$ cat src/rtl/writeback_unit.sv
// Writeback arbiter: merges ALU results and load returns into one register-file
// write port, buffering colliding load returns and tracking outstanding loads.
module writeback_unit #(
  parameter int XLEN     = 32,
  parameter int LQ_DEPTH = 2
) (
  input  logic            clk,
  input  logic            resetn,
  input  logic            issue_valid,
  input  logic [4:0]      issue_rd,
  input  logic            issue_is_load,
  output logic            issue_ready,
  input  logic [4:0]      rs1,
  input  logic [4:0]      rs2,
  output logic            stall,
  input  logic            alu_valid,
  input  logic [4:0]      alu_rd,
  input  logic [XLEN-1:0] alu_data,
  input  logic            mem_valid,
  input  logic [4:0]      mem_rd,
  input  logic [XLEN-1:0] mem_data,
  output logic            mem_ready,
  output logic            rf_en,
  output logic [4:0]      rf_rd,
  output logic [XLEN-1:0] rf_data,
  output logic            overflow_err
);

  localparam int PTR_W = (LQ_DEPTH > 1) ? $clog2(LQ_DEPTH) : 1;
  localparam int CNT_W = PTR_W + 1;
  localparam logic [CNT_W-1:0] DEPTH_C = CNT_W'(LQ_DEPTH);

  logic [XLEN-1:0]  lq_data_q [LQ_DEPTH];
  logic [4:0]       lq_rd_q   [LQ_DEPTH];
  logic [PTR_W-1:0] head_q, head_d, tail_q, tail_d;
  logic [CNT_W-1:0] cnt_q, cnt_d;
  logic [31:0]      busy_q, busy_d;
  logic             rf_en_q, rf_en_d, rf_load_q, rf_load_d, ovf_q, ovf_d;
  logic [4:0]       rf_rd_q, rf_rd_d;
  logic [XLEN-1:0]  rf_data_q, rf_data_d;

  logic             lq_empty_s, lq_full_s, mem_acc_s, enq_s, deq_s, issue_acc_s;
  logic             sel_valid_s, sel_load_s;
  logic [4:0]       sel_rd_s;
  logic [XLEN-1:0]  sel_data_s;
  logic [31:0]      set_mask_s, clr_mask_s;

  assign lq_empty_s   = (cnt_q == {CNT_W{1'b0}});
  assign lq_full_s    = (cnt_q == DEPTH_C);
  assign mem_ready    = ~lq_full_s;
  assign mem_acc_s    = mem_valid & ~lq_full_s;
  assign issue_ready  = ~((issue_rd != 5'd0) & busy_q[issue_rd]);
  assign stall        = ((rs1 != 5'd0) & busy_q[rs1]) | ((rs2 != 5'd0) & busy_q[rs2]);
  assign issue_acc_s  = issue_valid & issue_ready & issue_is_load & (issue_rd != 5'd0);

  // Source priority: ALU, then buffered load, then same-cycle load bypass.
  always_comb begin
    sel_valid_s = 1'b0;
    sel_load_s  = 1'b0;
    sel_rd_s    = 5'd0;
    sel_data_s  = {XLEN{1'b0}};
    enq_s       = 1'b0;
    deq_s       = 1'b0;
    if (alu_valid) begin
      sel_valid_s = 1'b1;
      sel_rd_s    = alu_rd;
      sel_data_s  = alu_data;
      enq_s       = mem_acc_s;
    end else if (!lq_empty_s) begin
      sel_valid_s = 1'b1;
      sel_load_s  = 1'b1;
      sel_rd_s    = lq_rd_q[head_q];
      sel_data_s  = lq_data_q[head_q];
      deq_s       = 1'b1;
      enq_s       = mem_acc_s;
    end else if (mem_acc_s) begin
      sel_valid_s = 1'b1;
      sel_load_s  = 1'b1;
      sel_rd_s    = mem_rd;
      sel_data_s  = mem_data;
    end else begin
      sel_valid_s = 1'b0;
    end
  end

  // Queue pointer/occupancy next state; pointers wrap naturally at a power-of-2 depth.
  always_comb begin
    head_d = deq_s ? head_q + PTR_W'(1) : head_q;
    tail_d = enq_s ? tail_q + PTR_W'(1) : tail_q;
    case ({enq_s, deq_s})
      2'b10:   cnt_d = cnt_q + CNT_W'(1);
      2'b01:   cnt_d = cnt_q - CNT_W'(1);
      default: cnt_d = cnt_q;
    endcase
  end

  // Scoreboard and write-port next state. A load clears its busy bit only once
  // its registered write is on the port; a same-edge set takes precedence.
  always_comb begin
    set_mask_s = issue_acc_s ? (32'd1 << issue_rd) : 32'd0;
    clr_mask_s = (rf_en_q & rf_load_q) ? (32'd1 << rf_rd_q) : 32'd0;
    busy_d     = ((busy_q & ~clr_mask_s) | set_mask_s) & 32'hFFFF_FFFE;
    rf_en_d    = sel_valid_s & (sel_rd_s != 5'd0);
    rf_load_d  = sel_valid_s & sel_load_s;
    rf_rd_d    = sel_valid_s ? sel_rd_s : rf_rd_q;
    rf_data_d  = sel_valid_s ? sel_data_s : rf_data_q;
    ovf_d      = ovf_q | (mem_valid & lq_full_s);
  end

  // Control state with asynchronous reset.
  always_ff @(posedge clk or negedge resetn) begin
    if (!resetn) begin
      head_q    <= {PTR_W{1'b0}};
      tail_q    <= {PTR_W{1'b0}};
      cnt_q     <= {CNT_W{1'b0}};
      busy_q    <= 32'd0;
      rf_en_q   <= 1'b0;
      rf_load_q <= 1'b0;
      rf_rd_q   <= 5'd0;
      rf_data_q <= {XLEN{1'b0}};
      ovf_q     <= 1'b0;
    end else begin
      head_q    <= head_d;
      tail_q    <= tail_d;
      cnt_q     <= cnt_d;
      busy_q    <= busy_d;
      rf_en_q   <= rf_en_d;
      rf_load_q <= rf_load_d;
      rf_rd_q   <= rf_rd_d;
      rf_data_q <= rf_data_d;
      ovf_q     <= ovf_d;
    end
  end

  // Queue payload storage; validity is tracked by the pointers alone.
  always_ff @(posedge clk) begin
    if (enq_s) begin
      lq_data_q[tail_q] <= mem_data;
      lq_rd_q[tail_q]   <= mem_rd;
    end else begin
      lq_data_q[tail_q] <= lq_data_q[tail_q];
      lq_rd_q[tail_q]   <= lq_rd_q[tail_q];
    end
  end

  assign rf_en        = rf_en_q;
  assign rf_rd        = rf_rd_q;
  assign rf_data      = rf_data_q;
  assign overflow_err = ovf_q;

endmodule

$ cat config.mk
export PLATFORM = ihp-sg13g2
export DESIGN_NAME = writeback_unit
export DESIGN_NICKNAME = d
export VERILOG_FILES = /design/src/rtl/writeback_unit.sv
export SDC_FILE = /design/constraint.sdc
export NUM_CORES = 1
export LEC_CHECK = 0
export BUFFER_PORTS_ARGS = -buffer_cell sg13g2_buf_4
export CAP_MARGIN = 5
export CORE_UTILIZATION = 40
export CTS_BUF_LIST = sg13g2_buf_4
export CTS_CLUSTER_DIAMETER = 100
export CTS_CLUSTER_SIZE = 6
export DETAILED_ROUTE_END_ITERATION = 8
export SLEW_MARGIN = 10
export SYNTH_ARGS = -nofsm -noshare
export SYNTH_HDL_FRONTEND = slang
export SYNTH_SLANG_ARGS = --single-unit
$ cat constraint.sdc
create_clock -name clk -period 1.25 [get_ports clk]
set_clock_uncertainty 0.05 [all_clocks]
set_input_delay 0.1875 -clock clk [delete_from_list [all_inputs] [get_ports clk]]
set_output_delay 0.1875 -clock clk [all_outputs]
set_load 0.1 [all_outputs]
==> impl_metrics.py <==
metrics = {
    "worst_hold_path": {
        "hold_path.class": "input port to flip-flop",
        "hold_start": "issue_rd[2]",
        "hold_path_end": "busy_q[14]",
        "hold_depth": 3,
    },
    "grt": {
        "grt_start_max_net_pins": 17,
        "grt_antenna_before_repair": 0,
        "grt_pass1_vias": 6611,
        "grt_pass1_wl_mm": 45.5,
        "track_usage_pct": 7.79,
        "overflow": 0,
    },
    "finish": {
        "area_growth_pct": 31.2,
        "regArea_um2": 7350,
        "stdcell_area_um2": 18600,
        "nNetsFinal": 1135,
        "multiInputGateArea_um2": 6070,
        "drive_gt1_share_pct": 25.5,
        "fin_util_pct": 53.5,
        "antenna_cells": 0,
        "stdcell_count": 1049,
        "nFillCells": 1835,
    },
    "timing": {
        "final-hold-violation-count": 0,
        "tightest_slew_ps": 238,
        "max_freq_mhz": 645,
        "tns_ps": -578,
        "fin_crit_ps": 1550,
        "finalSetupViolCount": 2,
        "drv_fanout": 1,
        "period_share_pct": 124,
        "setup_slack_ps": -301,
        "drv_slew": 0,
        "rsz0062_at_grt": "true",
        "relSlewSlack_pct": 90.5,
    },
    "placed_design": {
        "dpl_cell_area_um2": 16900,
        "gp_congestion": 0.527,
        "post-place-ws_ps": -80.0,
        "portBuffers": 136,
        "dp.cells": 931,
        "hpwl_mm": 22.6,
    },
    "pwr": {
        "intPower_mw": 14.5,
        "p_switching_mw": 6.31,
        "seqPwrFrac_pct": 51.2,
        "power.density_nw_per_um2": 1110,
        "p_leak_nw": 1170,
        "p_comb_share_pct": 35.9,
        "swShare_pct": 30.4,
        "ir_drop_v": 0.0211,
        "clkPwrFrac_pct": 12.9,
    },
    "setup_path": {
        "r2r-end": "rf_en",
        "r2r-start": "cnt_q[1]",
        "endpoint_kind": "primary output",
        "criticalPathCategory": "flip-flop to primary output",
        "startpoint_type": "flip-flop",
        "cp.arrival_ps": 1310,
        "crit_required_ps": 1010,
        "crit_fanout": 4,
        "ff2ff_setup_slack_ps": 80,
        "worstRegToRegCells": 6,
    },
    "clock_network": {
        "htree_levels": 5,
        "cts_root_buf": "buf_4",
        "clk_latency_ps": 400,
        "clkTransAtPathRegs_ps": 40,
        "cts_sinks": 149,
        "cts_buffer_depth": 3,
        "cts_buffers": 49,
        "cts_tree": "done",
    },
    "drt": {
        "dr_wl_metal3_mm": 13.1,
        "first_pass_iters": 5,
        "metal4_wirelength_um": 665,
        "post_drt_via_cell_ratio": 5.86,
        "first_iter_violations": 367,
        "drc_errors": 0,
        "detail_route.wl_per_cell_um": 28.2,
        "wl_metal2_mm": 15.8,
        "drtAntennaViolNets": 0,
        "vias": 6142,
        "drt_wl_total_mm": 29.6,
    },
    "floorplanning": {
        "die_area_um2": 49900,
        "start_util_pct": 40.8,
        "io-pin-count": 137,
        "rows": 49,
        "fp.dieH_um": 223,
        "die_w_um": 223,
        "design.core.area_um2": 34900,
        "nWellTaps": 0,
    },
    "yosys": {
        "syn_area_um2": 14200,
        "synth_area_leaders": "dfrbpq_1 51%, mux2_1 15%, o21ai_1 6.3%",
        "yosysWarningCount": 1,
        "ys_ff_latch": 149,
        "yosysTopAreaCell": "dfrbpq_1",
        "synth_top_area_share_pct": 51.4,
        "syn_inst": 684,
        "avgSynthCellArea_um2": 20.8,
        "yosysUniqueCellTypes": 34,
        "ys_seq_area_share_pct": 51.4,
    },
    "flow_run": {
        "drv_cap": 0,
    },
    "outcome": {
        "violations": "fanout limit, setup timing",
        "status": "finished with violations",
    },
}
[layer usage]
layer | GRT usage [%] | part of all wire, % | vias to the layer above
Metal3 | 12.4 | 44 | 113
Metal5 | 0 | 0 | -
Metal1 | - | - | 3272
Metal4 | 0 | 2.3 | 0
Metal2 | 19.5 | 53 | 2757
[critical path: stages, from the launching register on]
cell and delay (ps):
dfrbpq_1 240, mux4_1 210, nor2_1 40, nor4_1 200, nor3_2 90, nand2_2 40, buf_8 110
[logic make-up after synthesis]
logic type,Yosys count,share of synthesized area [%]
xor gates and xnor gates,3,0.307
AOI/OAI and AO/OA,159,10.7
and+or+nand+nor,171,10.7
DFF,149,51.4
muxes,139,20.8
buffers and inverters,62,5.95
other,1,0.0511
[worst max path at each step]
stage	startpoint	to	slack, ps	cells past startpoint
final	busy_q[16]	stall	-300	6
after global routing	busy_q[13]	stall	-400	6
after CTS	busy_q[29]	stall	-320	6
after detailed placement	rs1[1]	stall	-80	8
after global placement	rs1[1]	stall	-80	8
after floorplan	issue_rd[0]	issue_ready	-150	6
[timing repair]
item	4_1_cts	5_1_grt
gates resized for setup	30	14
pin swaps	4	5
setup buffers	3	6
hold buffers	47	2
endpoints found under the hold margin	87	3
setup endpoints to repair	4	41
[layout make-up]
cell class / count / share of cell area, %
clock inverter: 11 / 0.321
clock buffer: 49 / 3.82
multi-input combinational: 472 / 32.6
tie: 74 / 2.88
sequential: 149 / 39.4
timing repair buffer: 284 / 20.7
inverter: 10 / 0.311
[flip-flops by register name, summed over array words and instances, names as in the netlist]
signal        count
busy_q           31
cnt_q             2
head_q            1
lq_data_q        64
lq_rd_q          10
overflow_err      1
rf_data          32
rf_en             1
rf_load_q         1
rf_rd             5
tail_q            1
[synth_stat cells]
library cell and instances:
nor2_2 2, xnor2_1 3, inv_2 1, nor4_1 4, nand3b_1 2, or2_1 2
a221oi_1 4, nor2b_2 1, nand3_1 22, o21ai_1 99, nand2_2 1, tiehi 1
nor2b_1 35, nor3_2 1, inv_1 9, buf_4 12, mux4_1 22, buf_1 17
dfrbpq_1 149, or4_1 5, and2_1 2, a21oi_1 27, buf_8 17, mux2_1 117
nand2_1 28, buf_16 1, nor2_1 28, nand4_1 6, buf_2 5, nor3_1 12
a21o_1 5, a22oi_1 24, and3_1 1, nand2b_1 19
[through the flow]
step / power, mW / hold slack [ps]
final: 20.8 / 22.8
after CTS: 20.7 / 5.60
after floorplan: 15.8 / 221
after global placement: 17.8 / 232
after detailed placement: 17.8 / 235
after global routing: 21.7 / 1.45
[power groups by stage]
| stage | Clock [mW] | Combinational, mW | Sequential [mW] |
|---|---|---|---|
| after floorplan | 0 | 3.88 | 12.0 |
| after global placement | 0 | 7.14 | 10.6 |
| after detailed placement | 0 | 7.21 | 10.6 |
| after CTS | 2.71 | 7.40 | 10.6 |
| after global routing | 2.93 | 7.97 | 10.8 |
| final | 2.68 | 7.46 | 10.6 |
[cell usage in the layout, fill, tap and decap left out, types with 4 or more instances in the layout]
| cell | netlist | final |
|---|---|---|
| buf_4 | 12 | 192 |
| dfrbpq_1 | 149 | 120 |
| mux2_1 | 117 | 117 |
| o21ai_1 | 99 | 99 |
| tiehi | 1 | 74 |
| buf_1 | 17 | 57 |
| dlygate4sd3_1 | 0 | 49 |
| nor2b_1 | 35 | 34 |
| dfrbpq_2 | 0 | 29 |
| nor2_1 | 28 | 28 |
| nand2_1 | 28 | 27 |
| a21oi_1 | 27 | 27 |
| a22oi_1 | 24 | 24 |
| mux4_1 | 22 | 22 |
| nand3_1 | 22 | 22 |
| buf_2 | 5 | 21 |
| inv_1 | 9 | 19 |
| nand2b_1 | 19 | 19 |
| buf_8 | 17 | 12 |
| nor3_1 | 12 | 11 |
| nand4_1 | 6 | 6 |
| or4_1 | 5 | 5 |
| a21o_1 | 5 | 5 |
| nor4_1 | 4 | 4 |
| a221oi_1 | 4 | 4 |
(Power assumes the default switching activity.)
